===== src/rtl/addsub_seq.sv =====
// addsub_seq: multi-byte add/subtract sequencer sharing one 8-bit carry slice.
// Optional zero flag output Z is enabled by defining ADDSUB_SEQ_ZERO_FLAG_EN.
module addsub_seq #(
    parameter int NBYTES = 4
) (
    input  logic                CLK,
    input  logic                RESETN,
    input  logic                START,
    input  logic                SUB,
    input  logic                CIN,
    input  logic [8*NBYTES-1:0] A,
    input  logic [8*NBYTES-1:0] B,
    output logic [8*NBYTES-1:0] O,
    output logic                COUT,
    output logic                BUSY,
`ifdef ADDSUB_SEQ_ZERO_FLAG_EN
    output logic                Z,
`endif
    output logic                DONE
);

    localparam int IW = $clog2(NBYTES);
    localparam logic [IW-1:0] LAST = IW'(NBYTES - 1);

    typedef enum logic [1:0] {
        IDLE,
        RUN,
        FIN
    } state_t;

    state_t               state;
    state_t               state_nxt;
    logic [IW-1:0]        idx;
    logic                 carry;
    logic                 sub_q;
    logic [8*NBYTES-1:0]  a_q;
    logic [8*NBYTES-1:0]  b_q;
    logic [7:0]           a_byte;
    logic [7:0]           b_byte;
    logic [8:0]           sum;
    logic                 accept;
    logic                 last;

    assign accept = START && (state != RUN);
    assign last   = (state == RUN) && (idx == LAST);
    assign BUSY   = (state == RUN);
    assign DONE   = (state == FIN);

    // Current byte slice through the shared adder; subtract inverts B.
    always_comb begin
        a_byte = a_q[{idx, 3'b000} +: 8];
        b_byte = b_q[{idx, 3'b000} +: 8];
        if (sub_q) begin
            b_byte = ~b_byte;
        end
        sum = {1'b0, a_byte} + {1'b0, b_byte} + {8'h00, carry};
    end

    // State register.
    always_ff @(posedge CLK) begin
        if (!RESETN) begin
            state <= IDLE;
        end else begin
            state <= state_nxt;
        end
    end

    // Next-state: FIN may restart directly for back-to-back operations.
    always_comb begin
        state_nxt = state;
        unique case (state)
            IDLE: if (START) state_nxt = RUN;
            RUN:  if (last) state_nxt = FIN;
            FIN:  state_nxt = START ? RUN : IDLE;
            default: state_nxt = IDLE;
        endcase
    end

    // Operand latch, byte walk, carry chain and result register.
    always_ff @(posedge CLK) begin
        if (!RESETN) begin
            a_q   <= '0;
            b_q   <= '0;
            sub_q <= 1'b0;
            idx   <= '0;
            carry <= 1'b0;
            O     <= '0;
            COUT  <= 1'b0;
        end else if (accept) begin
            a_q   <= A;
            b_q   <= B;
            sub_q <= SUB;
            idx   <= '0;
            carry <= SUB ? ~CIN : CIN;
            O     <= '0;
        end else if (state == RUN) begin
            O[{idx, 3'b000} +: 8] <= sum[7:0];
            carry <= sum[8];
            if (last) begin
                COUT <= sub_q ? ~sum[8] : sum[8];
            end else begin
                idx <= idx + 1'b1;
            end
        end
    end

`ifdef ADDSUB_SEQ_ZERO_FLAG_EN
    logic zacc;

    // Running AND of per-byte zero tests; published on the last byte.
    always_ff @(posedge CLK) begin
        if (!RESETN) begin
            zacc <= 1'b0;
            Z    <= 1'b0;
        end else if (accept) begin
            zacc <= 1'b1;
            Z    <= 1'b0;
        end else if (state == RUN) begin
            zacc <= zacc & (sum[7:0] == 8'h00);
            if (last) begin
                Z <= zacc & (sum[7:0] == 8'h00);
            end
        end
    end
`endif

endmodule


===== config.mk =====
export PLATFORM = asap7
export DESIGN_NAME = addsub_seq
export DESIGN_NICKNAME = d
export VERILOG_FILES = /design/src/rtl/addsub_seq.sv
export SDC_FILE = /design/constraint.sdc
export NUM_CORES = 1
export LEC_CHECK = 0
export BUFFER_PORTS_ARGS = -buffer_cell BUFx2_ASAP7_75t_R
export CORE_MARGIN = 1
export CORE_UTILIZATION = 26
export CORNER = WC
export DETAILED_ROUTE_END_ITERATION = 7
export PLACE_DENSITY_LB_ADDON = 0.2
export SLEW_MARGIN = 10
export SYNTH_ARGS = -nofsm -noshare
export SYNTH_HDL_FRONTEND = slang
export SYNTH_SLANG_ARGS = --single-unit

===== constraint.sdc =====
# times in ps, capacitances in fF
create_clock -name CLK -period 1090 [get_ports CLK]
set_input_delay 218 -clock CLK [delete_from_list [all_inputs] [get_ports CLK]]
set_output_delay 218 -clock CLK [all_outputs]
set_load 3 [all_outputs]

===== asap7_excerpts/config.mk =====
# From asap7/config.mk (excerpt)
# A value set with ?= is a default, which the design's own settings replace.
export DONT_USE_CELLS          = *x1p*_ASAP7* *xp*_ASAP7*
export DONT_USE_CELLS          += SDF* ICG*
export PLACE_DENSITY ?= 0.60
export MIN_ROUTING_LAYER       ?= M2
export MIN_CLK_ROUTING_LAYER   ?= M4
export MAX_ROUTING_LAYER       ?= M7

===== asap7_excerpts/tech.lef =====
# From asap7/lef/asap7_tech_1x_201209.lef (excerpt)
LAYER M1
  TYPE ROUTING ;
  DIRECTION VERTICAL ;
  PITCH 0.036 ;
  WIDTH 0.018 ;
END M1
LAYER M2
  TYPE ROUTING ;
  DIRECTION HORIZONTAL ;
  WIDTH 0.018 ;
  PITCH 0.045 0.036 ;
END M2
LAYER M3
  TYPE ROUTING ;
  DIRECTION VERTICAL ;
  PITCH 0.036 ;
  WIDTH 0.018 ;
END M3
LAYER M4
  TYPE ROUTING ;
  DIRECTION HORIZONTAL ;
  PITCH 0.048 ;
  WIDTH 0.024 ;
END M4
LAYER M5
  TYPE ROUTING ;
  DIRECTION VERTICAL ;
  PITCH 0.048 ;
  WIDTH 0.024 ;
END M5
LAYER M6
  TYPE ROUTING ;
  DIRECTION HORIZONTAL ;
  PITCH 0.064 ;
  WIDTH 0.032 ;
END M6
LAYER M7
  TYPE ROUTING ;
  DIRECTION VERTICAL ;
  PITCH 0.064 ;
  WIDTH 0.032 ;
  TYPE ROUTING ;
  DIRECTION VERTICAL ;
END M7
# From asap7/lef/asap7sc7p5t_28_R_1x_220121a.lef (excerpt)
SITE asap7sc7p5t
  CLASS CORE ;
  SIZE 0.054 BY 0.270 ;
END asap7sc7p5t

===== asap7_excerpts/setRC.tcl =====
# From asap7/setRC.tcl (excerpt)
# Resistance in kohm and capacitance in fF, per um of wire. Final timing uses extracted values instead.
set_layer_rc -layer M2 -resistance 4.62311E-02 -capacitance 1.84542E-01
set_layer_rc -layer M3 -resistance 3.63251E-02 -capacitance 1.53955E-01
set_layer_rc -layer M4 -resistance 2.03083E-02 -capacitance 1.89434E-01
set_layer_rc -layer M5 -resistance 1.93005E-02 -capacitance 1.71593E-01
set_layer_rc -layer M6 -resistance 1.18619E-02 -capacitance 1.76146E-01
set_layer_rc -layer M7 -resistance 1.25311E-02 -capacitance 1.47030E-01
set_wire_rc -signal -resistance 3.23151E-02 -capacitance 1.73323E-01
set_wire_rc -clock -resistance 5.13971E-02 -capacitance 1.44549E-01

===== asap7_excerpts/cells.lib =====
/* An excerpt, not the whole library; the values are those that the flow read. It holds, for a
   selection of cell families, the type with the most instances after synthesis (run 1). Some cells
   of the worst setup path after synthesis (run 1) are included. Some of that path's arcs have their
   delay table, in full. Where several tables fit an arc's edges, the slowest sets its delay; tables
   that set no delay on this path are left out. All files have the units and conditions of the
   first. Everything else is left out. */
/* asap7/lib/NLDM/asap7sc7p5t_INVBUF_RVT_SS_nldm_220122.lib.gz */
library (asap7sc7p5t_INVBUF_RVT_SS_nldm_211120) {
  delay_model : table_lookup;
  capacitive_load_unit (1,ff);
  leakage_power_unit : "1pW";
  time_unit : "1ps";
  voltage_unit : "1V";
  nom_temperature : 100;
  nom_voltage : 0.63;
  operating_conditions (PVT_0P63V_100C) {
    process : 1;
    temperature : 100;
    voltage : 0.63;
  }
  lu_table_template (delay_template_7x7_x1) {
    variable_1 : input_net_transition;
    variable_2 : total_output_net_capacitance;
  }
  cell (BUFx12f_ASAP7_75t_R) {
    area : 0.26244;
    pin (Y) {
      direction : output;
      function : "A";
      timing () {
        related_pin : "A";
        timing_sense : positive_unate;
        timing_type : combinational;
        cell_fall (delay_template_7x7_x1) {
          index_1 ("5, 10, 20, 40, 80, 160, 320");
          index_2 ("5.76, 11.52, 23.04, 46.08, 92.16, 184.32, 368.64");
          values ( \
            "23.6918, 27.183, 32.9669, 43.2012, 62.624, 100.929, 177.244", \
            "25.4986, 28.969, 34.8363, 45.0602, 64.4995, 102.77, 179.099", \
            "29.0593, 32.5401, 38.3437, 48.5893, 68.0338, 106.332, 182.655", \
            "35.9052, 39.4659, 45.3064, 55.5714, 74.96, 113.255, 189.539", \
            "45.8674, 49.6192, 55.7432, 66.1975, 85.6424, 123.823, 200.111", \
            "59.0847, 63.2252, 69.7302, 80.5908, 100.303, 138.447, 214.637", \
            "76.0352, 80.6907, 87.8992, 99.342, 119.361, 157.613, 233.772" \
          );
        }
      }
    }
    pin (A) {
      direction : input;
      capacitance : 2.17579;
    }
  }
  cell (BUFx2_ASAP7_75t_R) {
    area : 0.0729;
    leakage_power () {
      value : 1885.9;
    }
    pin (Y) {
      direction : output;
      function : "A";
    }
    pin (A) {
      direction : input;
      capacitance : 0.5065;
    }
  }
}
/* asap7/lib/NLDM/asap7sc7p5t_OA_RVT_SS_nldm_211120.lib.gz */
library (asap7sc7p5t_OA_RVT_SS_nldm_211120) {
  cell (OA211x2_ASAP7_75t_R) {
    area : 0.11664;
    leakage_power () {
      value : 2244.72;
    }
    pin (Y) {
      direction : output;
      function : "(A1 * B * C) + (A2 * B * C)";
    }
    pin (A1) {
      direction : input;
      capacitance : 0.452518;
    }
    pin (A2) {
      direction : input;
      capacitance : 0.481403;
    }
    pin (B) {
      direction : input;
      capacitance : 0.364942;
    }
    pin (C) {
      direction : input;
      capacitance : 0.375156;
    }
  }
}
/* asap7/lib/NLDM/asap7sc7p5t_SEQ_RVT_SS_nldm_220123.lib */
library (asap7sc7p5t_SEQ_RVT_SS_nldm_220123) {
  lu_table_template (delay_template_7x7) {
    variable_1 : input_net_transition;
    variable_2 : total_output_net_capacitance;
  }
  cell (DFFHQNx1_ASAP7_75t_R) {
    area : 0.2916;
    leakage_power () {
      value : 3148.24;
    }
    pin (QN) {
      direction : output;
      function : "IQN";
      timing () {
        related_pin : "CLK";
        timing_sense : non_unate;
        timing_type : rising_edge;
        cell_fall (delay_template_7x7) {
          index_1 ("5, 10, 20, 40, 80, 160, 320");
          index_2 ("0.72, 1.44, 2.88, 5.76, 11.52, 23.04, 46.08");
          values ( \
            "68.9433, 77.2515, 90.3294, 109.369, 140.568, 197.644, 309.42", \
            "70.7562, 79.0601, 92.1511, 111.196, 142.39, 199.458, 311.233", \
            "74.375, 82.6789, 95.7604, 114.813, 145.952, 203.077, 314.854", \
            "81.2066, 89.5065, 102.591, 121.647, 152.842, 209.916, 321.694", \
            "91.8459, 100.137, 113.216, 132.27, 163.476, 220.554, 332.333", \
            "106.723, 115.02, 128.135, 147.19, 178.431, 235.508, 347.295", \
            "127.73, 135.986, 149.019, 168.13, 199.333, 256.593, 368.331" \
          );
        }
      }
    }
    pin (CLK) {
      direction : input;
      capacitance : 0.446638;
    }
    pin (D) {
      direction : input;
      capacitance : 0.524726;
    }
    ff (IQN,IQNN) {
      clocked_on : "CLK";
      next_state : "!D";
    }
  }
}
/* asap7/lib/NLDM/asap7sc7p5t_SIMPLE_RVT_SS_nldm_211120.lib.gz */
library (asap7sc7p5t_SIMPLE_RVT_SS_nldm_211120) {
  lu_table_template (delay_template_7x7_x1) {
    variable_1 : input_net_transition;
    variable_2 : total_output_net_capacitance;
  }
  cell (NAND2x1_ASAP7_75t_R) {
    area : 0.08748;
    leakage_power () {
      value : 1019.9;
    }
    pin (Y) {
      direction : output;
      function : "(!A) + (!B)";
    }
    pin (A) {
      direction : input;
      capacitance : 0.924899;
    }
    pin (B) {
      direction : input;
      capacitance : 0.924444;
    }
  }
  cell (XNOR2x2_ASAP7_75t_R) {
    area : 0.16038;
    pin (Y) {
      direction : output;
      function : "(A * B) + (!A * !B)";
      timing () {
        related_pin : "B";
        timing_sense : negative_unate;
        timing_type : combinational;
        when : "!A";
        cell_fall (delay_template_7x7_x1) {
          index_1 ("5, 10, 20, 40, 80, 160, 320");
          index_2 ("1.44, 2.88, 5.76, 11.52, 23.04, 46.08, 92.16");
          values ( \
            "51.3078, 56.915, 65.9731, 81.4372, 110.101, 166.17, 277.841", \
            "52.9318, 58.5412, 67.5719, 83.0683, 111.733, 167.797, 279.48", \
            "55.9515, 61.5495, 70.5937, 86.0931, 114.759, 170.833, 282.501", \
            "61.3654, 66.9726, 76.0082, 91.496, 120.165, 176.244, 287.913", \
            "69.093, 74.6678, 83.7015, 99.2027, 127.833, 183.915, 295.574", \
            "80.7825, 86.3606, 95.3609, 110.77, 139.363, 195.42, 307.062", \
            "97.6364, 103.203, 112.251, 127.734, 156.332, 212.305, 323.952" \
          );
        }
      }
    }
    pin (A) {
      direction : input;
      capacitance : 0.902191;
    }
    pin (B) {
      direction : input;
      capacitance : 0.858791;
    }
  }
}

# The excerpt's cells in the synthesized netlist (run 1)
# cell_type n total_area_um2
set synth_cell_usage {}
lappend synth_cell_usage {BUFx2 117 8.529}
lappend synth_cell_usage {OA211x2 105 12.247}
lappend synth_cell_usage {DFFHQNx1 103 30.035}
lappend synth_cell_usage {NAND2x1 101 8.835}
lappend synth_cell_usage {XNOR2x2 12 1.925}
lappend synth_cell_usage {BUFx12f 3 0.787}
lappend synth_cell_usage {{types not in the excerpt (31)} 274 29.656}
lappend synth_cell_usage {total 715 92.014}

# Cell delays on the worst setup path before layout (run 1)
# Ideal clock, no wire load.
dict set report synth_launch {
  path_type {reg-to-reg}
  launch_clock_arrival_ps 0.0
}
# cell_type pins edge_in_out in_slew_ps load_cap_fF cell_delay_ps
set synth_arcs {}
lappend synth_arcs {DFFHQNx1 CLK->QN rise->fall 0.0 2.17 82.1}
lappend synth_arcs {BUFx12f A->Y fall->fall 47.7 9.43 40.1}
lappend synth_arcs {BUFx12f A->Y fall->fall 17.1 5.43 27.8}
lappend synth_arcs {BUFx3 A->Y fall->fall 12.5 5.83 36.5}
lappend synth_arcs {OR2x2 B->Y fall->fall 26.6 1.17 39.9}
lappend synth_arcs {OAI21x1 B->Y fall->rise 16.5 0.53 11.3}
lappend synth_arcs {AO21x1 A2->Y rise->rise 28.3 0.86 32.5}
lappend synth_arcs {XNOR2x2 B->Y rise->fall 20.0 1.40 55.8}
lappend synth_arcs {FAx1 CI->CON fall->rise 18.8 0.58 29.8}
lappend synth_arcs {INVx1 A->Y rise->fall 55.4 2.94 36.9}
lappend synth_arcs {AO32x1 A1->Y fall->fall 41.0 0.49 47.2}
lappend synth_arcs {AO33x2 B1->Y fall->fall 16.5 1.51 60.9}
lappend synth_arcs {AO221x1 C->Y fall->fall 25.2 1.84 57.2}
lappend synth_arcs {NAND2x1 A->Y fall->rise 30.2 0.90 25.1}
lappend synth_arcs {XNOR2x2 A->Y rise->fall 27.3 1.92 60.1}
lappend synth_arcs {OA211x2 A2->Y fall->fall 21.3 0.59 49.2}
lappend synth_arcs {BUFx3 A->Y fall->fall 20.1 0.52 28.0}
dict set report synth_path_end {
  arrival_time_ps 720.4
  t_required_ps 1081.8
  path_slack_ps 361.4
}

==> results of run 1 <==
## logic make-up (layout without fill, tap and decap cells)
group	after synthesis	after routing	synth area share
adder cells (fa/ha/maj)	2	2	0.00444
XOR/XNOR	14	14	0.0247
AND/OR/NAND/NOR	192	192	0.186
buffers and inverters	187	177	0.145
AO/OA/AOI/OAI	217	217	0.314
flip-flops	103	103	0.326
## where the power goes
group | total (W) | internal (W) | switching, W
logic | 0.0000655 | 0.0000325 | 0.0000323
clock network | 0.0000552 | 0.0000219 | 0.0000333
registers | 0.000100 | 0.0000948 | 0.00000502
## metal layers
metal / GRT usage / up-vias / part of all wire
M5: 0.0146 / 0 / 0.030
M3: 0.113 / 205 / 0.47
M1: - / 2370 / -
M7: 0 / - / 0
M6: 0 / 0 / 0
M4: 0.0169 / 62 / 0.052
M2: 0.139 / 3225 / 0.44
## stage by stage
step / utilization / instances / hold WS (ps) / total power [W]
after floorplan: - / 715 / 104 / 0.000164
after global placement: 0.267 / 828 / 108 / 0.000170
after detailed placement: 0.267 / 828 / 107 / 0.000170
after CTS: 0.274 / 843 / 108 / 0.000223
after global routing: 0.274 / 843 / 113 / 0.000229
final: 0.274 / 843 / 107 / 0.000221
## cell usage in the layout (no fill, tap or decap), types with 9 or more instances in the layout
master      n
XNOR2x2    12
OR3x1      10
AO211x2    26
AO21x1     34
AOI211x1   17
NAND2x1   101
BUFx2     110
AND2x2     37
OA211x2   105
INVx1      49
DFFHQNx1  101
AND3x1     10
NOR2x1     14
BUFx4       9
## critical path, cell delays in order, from the launching register on
cell	delay (ps)
DFFHQNx2	137
INVx4	88
OAI21x1	31
AO21x1	38
XNOR2x2	43
FAx1	31
INVx1	40
AO32x1	49
AO33x2	62
AO221x1	61
NAND2x1	28
XNOR2x2	62
OA211x2	50
## worst min path at each step
stage | endpoint | cells after the start | slack, ps
after floorplan | O[10] | 2 | 104
final | O[9] | 2 | 107
after CTS | O[9] | 2 | 108
after detailed placement | O[9] | 2 | 107
after global routing | O[11] | 2 | 113
after global placement | O[9] | 2 | 108
## layout make-up
class | count | area share
Clock buffer | 10 | 0.0142
Clock inverter | 5 | 0.0105
Timing Repair Buffer | 111 | 0.0854
Inverter | 51 | 0.0242
Multi-Input combinational cell | 425 | 0.509
Tap cell | 138 | 0.0421
Sequential cell | 103 | 0.314
## flip-flops by register name, indices dropped and copies added, names as in the netlist
| signal | count |
|---|---|
| carry | 1 |
| a_q | 32 |
| state | 2 |
| O | 32 |
| COUT | 1 |
| b_q | 32 |
| sub_q | 1 |
| idx | 2 |
==> flow_summary.yaml, run 1 <==
setup_path:
  endpoint: "O[29]"
  arrival_ps: 827
  required_ps: 1187
  r2r_cells: 12
  worstReg2RegStart: "idx[0]"
  r2r-end: "O[29]"
  crit_fanout: 40
  startpoint: "idx[0]"
  rrSetupSlack_ps: 361
  critPathLaunchType: "register"
  endpoint_kind: "register"
  worstSetupPathType: "reg2reg"
cts:
  worstSkewPairLatency_ps: 102
  clk_path_buf_depth: 2
  htree_levels: 3
  cts_buffers: 9
  cts.sinks: 103
  tritoncts: "built"
  post-cts-setup-buffers: 0
  post_cts_resized: 0
  cts_root_buf: "BUFx4"
  hold_buffers: 0
  clk_pin_slew_ps: 50
run:
  maxCapViolCount: 0
route:
  vias: 5862
  drtIter0Drc: 137
  m4WireLength_um: 108
  drc_errors: 0
  ant_nets: 0
  dr_wl_m3_um: 985
  wirelength_mm: 2.08
  routedWlPerCell_um: 2.47
  dr.pass1.iters: 4
  wl_m2_um: 925
  vias_per_cell: 6.95
yosys:
  synth_fp_nets: 786
  synth_top_area_frac: 0.326
  synthesis.area_um2: 92.0
  syn_inst: 715
  synth_area_leader_cell: "DFFHQNx1"
  synth_common_cells: "117 x BUFx2, 105 x OA211x2, 103 x DFFHQNx1, 101 x NAND2x1, 49 x INVx1"
  synth_most_common_cell: "BUFx2"
  synth_seq_cells: 103
  yosysWarnings: 1
  syn-mean-instance-area_um2: 0.129
  yosysUniqueCellTypes: 37
  ys.flop_type: "DFFHQNx1"
  synth_area_leaders: "DFFHQNx1 33%, OA211x2 13%, NAND2x1 9.6%"
  yosysSeqAreaShare: 0.326
  async_flop_share: 0
finish:
  nNetsFinal: 772
  design_area_um2: 95.6
  multi_input_area_um2: 48.7
  final_layout_size_suffix_gt1_frac: 0.471
  antennaDiodeCount: 0
  filler_cell_count: 1660
  areaGrowthSynthToFinish_pct: 3.93
  seq_area_um2: 30.1
timing:
  min_period_ps: 729
  setup_ws_ps: 361
  maxSlewHeadroom: 0.302
  finClkSkew_ps: 9.14
  worst_slew_pin_slew_ps: 223
  hold_viol: 0
  tns_ps: 0
  period_share: 0.669
  maxSlewViolCount: 0
  rsz0062_at_grt: "no"
  max_clock_freq_mhz: 1370
  finalSetupViolCount: 0
grt:
  grt_pass1_vias: 5525
  grt_max_degree: 83
  overflow: 0
  gr-usage-all-layers: 0.0582
  grt_pass1_wl_mm: 3.11
run_status:
  outcome: "finished, final reports clean"
floorplanning:
  die_x_um: 20.8
  fp.coreArea_um2: 349
  placementRows: 69
  die_y_um: 20.8
  die-area_um2: 433
  ios: 104
  start_util: 0.264
placed_design:
  gp_congestion: 0.550
  pre_cts_ws_ps: 367
  port_buffers: 103
  dp_hpwl_mm: 1.57
  dpl-instance-area_um2: 93.3
pwr:
  p_leak_nw: 1090
  p_per_area_nw_per_um2: 2310
  ir_drop_uv: 982
hold_path:
  hold_path.class: "reg2reg"
  hold_start: "O[9]"
Power figures use the tool's default switching activity.
==> run 2: changes to the inputs <==
- ABC_AREA: unset -> 1
- clock period: 1090 -> 630 ps (I/O delays scaled with it)
==> flow_summary.yaml, run 2 <==
yosys:
  syn-mean-instance-area_um2: 0.123
  yosysSeqAreaShare: 0.351
  syn_inst: 693
  async_flop_share: 0
  synth_seq_cells: 103
  synth_area_leaders: "DFFHQNx1 35%, OA21x2 11%, NAND2x1 6.7%"
  synth_common_cells: "103 x DFFHQNx1, 100 x INVx1, 93 x OA21x2, 65 x NAND2x1, 61 x BUFx2"
  synth_top_area_frac: 0.351
  yosysUniqueCellTypes: 31
  synth_area_leader_cell: "DFFHQNx1"
  synth_fp_nets: 764
  ys.flop_type: "DFFHQNx1"
  synth_most_common_cell: "DFFHQNx1"
  synthesis.area_um2: 85.5
  yosysWarnings: 1
finish:
  final_layout_size_suffix_gt1_frac: 0.419
  areaGrowthSynthToFinish_pct: 12.1
  final_cells: 906
  nNetsFinal: 840
  multi_input_area_um2: 44.3
  final_cell_mix: "124 x BUFx2, 101 x DFFHQNx1, 98 x INVx1"
  final_common_cell: "BUFx2"
  filler_cell_count: 1543
  largestRegisters: "O: 32 flops, a_q: 32 flops, b_q: 32 flops"
  seq_area_um2: 30.1
  antennaDiodeCount: 0
cts:
  clk_pin_slew_ps: 49
  cts_buffers: 9
  clk_path_buf_depth: 2
  tritoncts: "built"
  htree_levels: 3
  cts_root_buf: "BUFx4"
  hold_buffers: 0
  worstSkewPairLatency_ps: 103
  cts.sinks: 103
setup_path:
  r2r-end: "carry"
  r2r_cells: 15
  endpoint_kind: "register"
  startpoint: "idx[1]"
  arrival_ps: 686
  required_ps: 708
  rrSetupSlack_ps: 23
  worstReg2RegStart: "idx[1]"
  worstSetupPathType: "reg2reg"
  crit_fanout: 7
  critPathLaunchType: "register"
placed_design:
  pre_cts_ws_ps: -4.65
  port_buffers: 103
  placed_cells: 884
  dp_hpwl_mm: 1.48
  gp_congestion: 0.557
timing:
  period_share: 0.964
  max_clock_freq_mhz: 1650
  maxSlewHeadroom: 0.456
  finalSetupViolCount: 0
  holdWs_ps: 53.3
  min_period_ps: 607
  worst_slew_pin_slew_ps: 174
  finClkSkew_ps: 8.85
  setup_ws_ps: 22.6
  rsz0062_at_grt: "yes"
  hold_viol: 0
  maxSlewViolCount: 0
grt:
  gr-usage-all-layers: 0.0583
  grt_pass1_vias: 5243
  overflow: 0
  grt_pass1_wl_mm: 2.94
  grt_max_degree: 68
floorplanning:
  die_y_um: 20.1
  placementRows: 66
  die_x_um: 20.1
  ios: 104
  start_util: 0.265
  die-area_um2: 405
  fp.coreArea_um2: 322
pwr:
  power_frac_seq: 0.469
  p_sw_w: 0.000119
  p_leak_nw: 1160
  ir_drop_uv: 1370
  p_int_w: 0.000243
  swShare: 0.327
  power_w: 0.000363
  pwr-share-comb: 0.274
  pwr-share-clk: 0.257
  p_per_area_nw_per_um2: 3790
route:
  dr.pass1.iters: 3
  vias: 5644
  drc_errors: 0
  wirelength_mm: 1.92
  ant_nets: 0
  vias_per_cell: 6.23
  routedWlPerCell_um: 2.11
  drtIter0Drc: 143
hold_path:
  hold_path.class: "in2reg"
  holdPathStages: 2
  hold_start: "A[18]"
  hold_end: "a_q[18]"
run:
  maxCapViolCount: 0
run_status:
  outcome: "finished, final reports clean"
-- run 2: worst max path at each step --
stage / to / slack, ps / depth (start not counted)
after global placement: carry / 4 / 16
after CTS: carry / 3 / 16
after floorplan: COUT / 5 / 15
after global routing: carry / -9 / 15
final: carry / 23 / 15
after detailed placement: carry / -5 / 16
-- run 2: repair_timing --
| item | CTS | global route |
|---|---|---|
| endpoints found under the setup margin | 18 | 19 |
| gates resized for setup | 0 | 4 |
| pin swaps | 0 | 5 |
| setup buffers | 2 | 4 |
-- run 2: cell type report --
cell class | count | share of cell area
repair buffers | 138 | 0.110
multi-input cells | 411 | 0.463
inverters | 106 | 0.0508
clock buffers | 11 | 0.0138
well taps | 132 | 0.0402
flip-flops and latches | 103 | 0.314
clock inverters | 5 | 0.00822
-- run 2: logic make-up after synthesis --
kind of cell | after synthesis | share of synthesized area
compound gates | 247 | 0.320
xor+xnor | 8 | 0.0150
fa+ha+maj | 2 | 0.00477
buf+inv | 179 | 0.131
flops | 103 | 0.351
simple gates | 154 | 0.178
-- run 2: metal layers --
metal / GRT usage / wire (µm) / part of all wire
M3: 0.0994 / 809 / 0.42
M6: 0 / 0 / 0
M7: 0 / 0 / 0
M2: 0.150 / 927 / 0.48
M5: 0.0171 / 63 / 0.033
M4: 0.0200 / 115 / 0.060
-- run 2: worst max-delay path, cell delays in order (launching register included) --
cell	delay [ps]
DFFHQNx2	121
INVx2	28
NAND2x2	28
OAI22x1	22
AO221x1	51
XOR2x2	45
FAx1	31
INVx1	36
FAx1	54
INVx1	36
NOR3x1	26
AOI21x1	19
OAI21x1	24
BUFx3	31
NAND2x1	12
AOI21x1	19
-- run 2: power groups by stage --
stage,sequential (W),combinational [W],clock (W)
after floorplan,0.000175,0.0000879,0
after global placement,0.000177,0.0000994,0
after detailed placement,0.000177,0.0000994,0
after CTS,0.000170,0.000100,0.0000953
after global routing,0.000171,0.000106,0.0000994
final,0.000170,0.0000997,0.0000933
-- run 2: stage by stage --
step,area [µm²],utilization,setup TNS (ps)
after floorplan,85.6,-,0
after global placement,93.0,0.289,0
after detailed placement,93.0,0.289,-24.4
after CTS,95.4,0.296,0
after global routing,95.8,0.297,-15.5
final,95.8,0.297,0
==> run 3: changes to the inputs <==
- CORE_UTILIZATION: 26 -> 50
==> flow_summary.yaml, run 3 (synthesis gave the netlist of run 2 again) <==
route:
  wirelength_mm: 1.63
  ant_nets: 0
  drtIter0Drc: 109
  vias_per_cell: 6.67
  vias: 5734
  drc_errors: 0
  dr.pass1.iters: 4
  routedWlPerCell_um: 1.90
hold_path:
  hold_path.class: "in2reg"
  holdPathStages: 2
finish:
  final_cell_mix: "119 x BUFx2, 101 x DFFHQNx1, 98 x INVx1"
  largestRegisters: "O: 32 flops, a_q: 32 flops, b_q: 32 flops"
  nNetsFinal: 830
  antennaDiodeCount: 0
  areaGrowthSynthToFinish_pct: 9.84
  postLayoutCoreUtil: 0.557
  final_common_cell: "BUFx2"
  final_layout_size_suffix_gt1_frac: 0.411
floorplanning:
  placementRows: 48
  ios: 104
  die-area_um2: 227
  fp.coreArea_um2: 169
  start_util: 0.507
  die_x_um: 15.1
  die_y_um: 15.1
placed_design:
  gp_congestion: 0.583
  dp_hpwl_mm: 1.29
  port_buffers: 103
  pre_cts_ws_ps: -9.07
setup_path:
  crit_fanout: 7
  endpoint: "O[22]"
  worstReg2RegStart: "idx[1]"
  r2r_cells: 14
  arrival_ps: 693
  endpoint_kind: "register"
  r2r-end: "O[22]"
  worstSetupPathType: "reg2reg"
  rrSetupSlack_ps: 12
  critPathLaunchType: "register"
  required_ps: 705
  startpoint: "idx[1]"
timing:
  min_period_ps: 618
  finalSetupViolCount: 0
  rsz0062_at_grt: "yes"
  max_clock_freq_mhz: 1620
  period_share: 0.981
  setup_ws_ps: 11.8
  worst_slew_pin_slew_ps: 217
  finClkSkew_ps: 8.15
  maxSlewHeadroom: 0.322
  hold_viol: 0
  maxSlewViolCount: 0
grt:
  grt_max_degree: 68
  overflow: 0
  grt_pass1_wl_mm: 2.66
  gr-usage-all-layers: 0.0907
  grt_pass1_vias: 5541
cts:
  htree_levels: 3
  worstSkewPairLatency_ps: 99
  clk_pin_slew_ps: 46
  cts_root_buf: "BUFx4"
  hold_buffers: 0
  cts_buffers: 9
  clk_path_buf_depth: 2
  tritoncts: "built"
  cts.sinks: 103
pwr:
  p_per_area_nw_per_um2: 3830
  ir_drop_uv: 1170
  p_leak_nw: 1150
  power_w: 0.000359
run:
  maxCapViolCount: 0
run_status:
  outcome: "finished, final reports clean"
-- run 3: how the worst min path moves through the flow --
stage          start      end  slack (ps)
3_5_place_dp   O[13]    O[13]          98
4_1_cts        A[18]  a_q[18]          52
2_1_floorplan   COUT     COUT          95
5_1_grt        A[31]  a_q[31]          45
3_3_place_gp    O[9]     O[9]          96
6_report       A[18]  a_q[18]          57
-- run 3: power breakdown --
group	switching, W	total [W]	internal, W
clock network	0.0000505	0.0000916	0.0000410
registers	0.00000621	0.000170	0.000164
logic	0.0000543	0.0000978	0.0000426
total	0.000111	0.000359	0.000247
-- run 3: area by class of cell --
type / instances / area, µm²
Clock buffer: 14 / 1.72
Clock inverter: 2 / 0.423
Fill cell: 917 / 74.8
Inverter: 106 / 4.87
Multi-Input combinational cell: 411 / 44.3
Sequential cell: 103 / 30.1
Tap cell: 96 / 2.80
Timing Repair Buffer: 128 / 9.71
-- run 3: routing by layer --
layer / vias up / track usage / routed length, µm
M1: 2352 / - / -
M2: 3028 / 0.209 / 660
M3: 297 / 0.175 / 781
M4: 57 / 0.0249 / 125
M5: 0 / 0.0335 / 64
M6: 0 / 0 / 0
M7: - / 0 / 0
-- run 3: worst max-delay path, cell delays in order (launching register included) --
cell and delay, ps:
DFFHQNx2 123, INVx2 30, NAND2x2 27, OAI22x1 19, AO221x1 56, XOR2x2 46
FAx1 30, INVx1 36, FAx1 47, BUFx3 41, OAI21x1 17, OAI21x1 27
AOI21x1 20, XOR2x2 54, AOI21x1 21
-- run 3: metrics by stage --
stage | instances | hold WS, ps | area [µm²] | TNS [ps]
floorplan | 693 | 95.1 | 85.6 | 0
global placement | 839 | 96.4 | 91.2 | 0
detailed placement | 839 | 98.0 | 91.2 | -45.2
CTS | 856 | 51.6 | 93.5 | 0
global route | 860 | 45.2 | 93.9 | -20.2
finish | 860 | 56.6 | 93.9 | 0
-- run 3: what timing repair did --
action / 4_1_cts / 5_1_grt
endpoints found under the hold margin: 0 / 0
setup buffers: 1 / 4
pin swaps: 0 / 8
cloned: 0 / 0
gates resized for setup: 4 / 3
setup endpoints to repair: 17 / 16
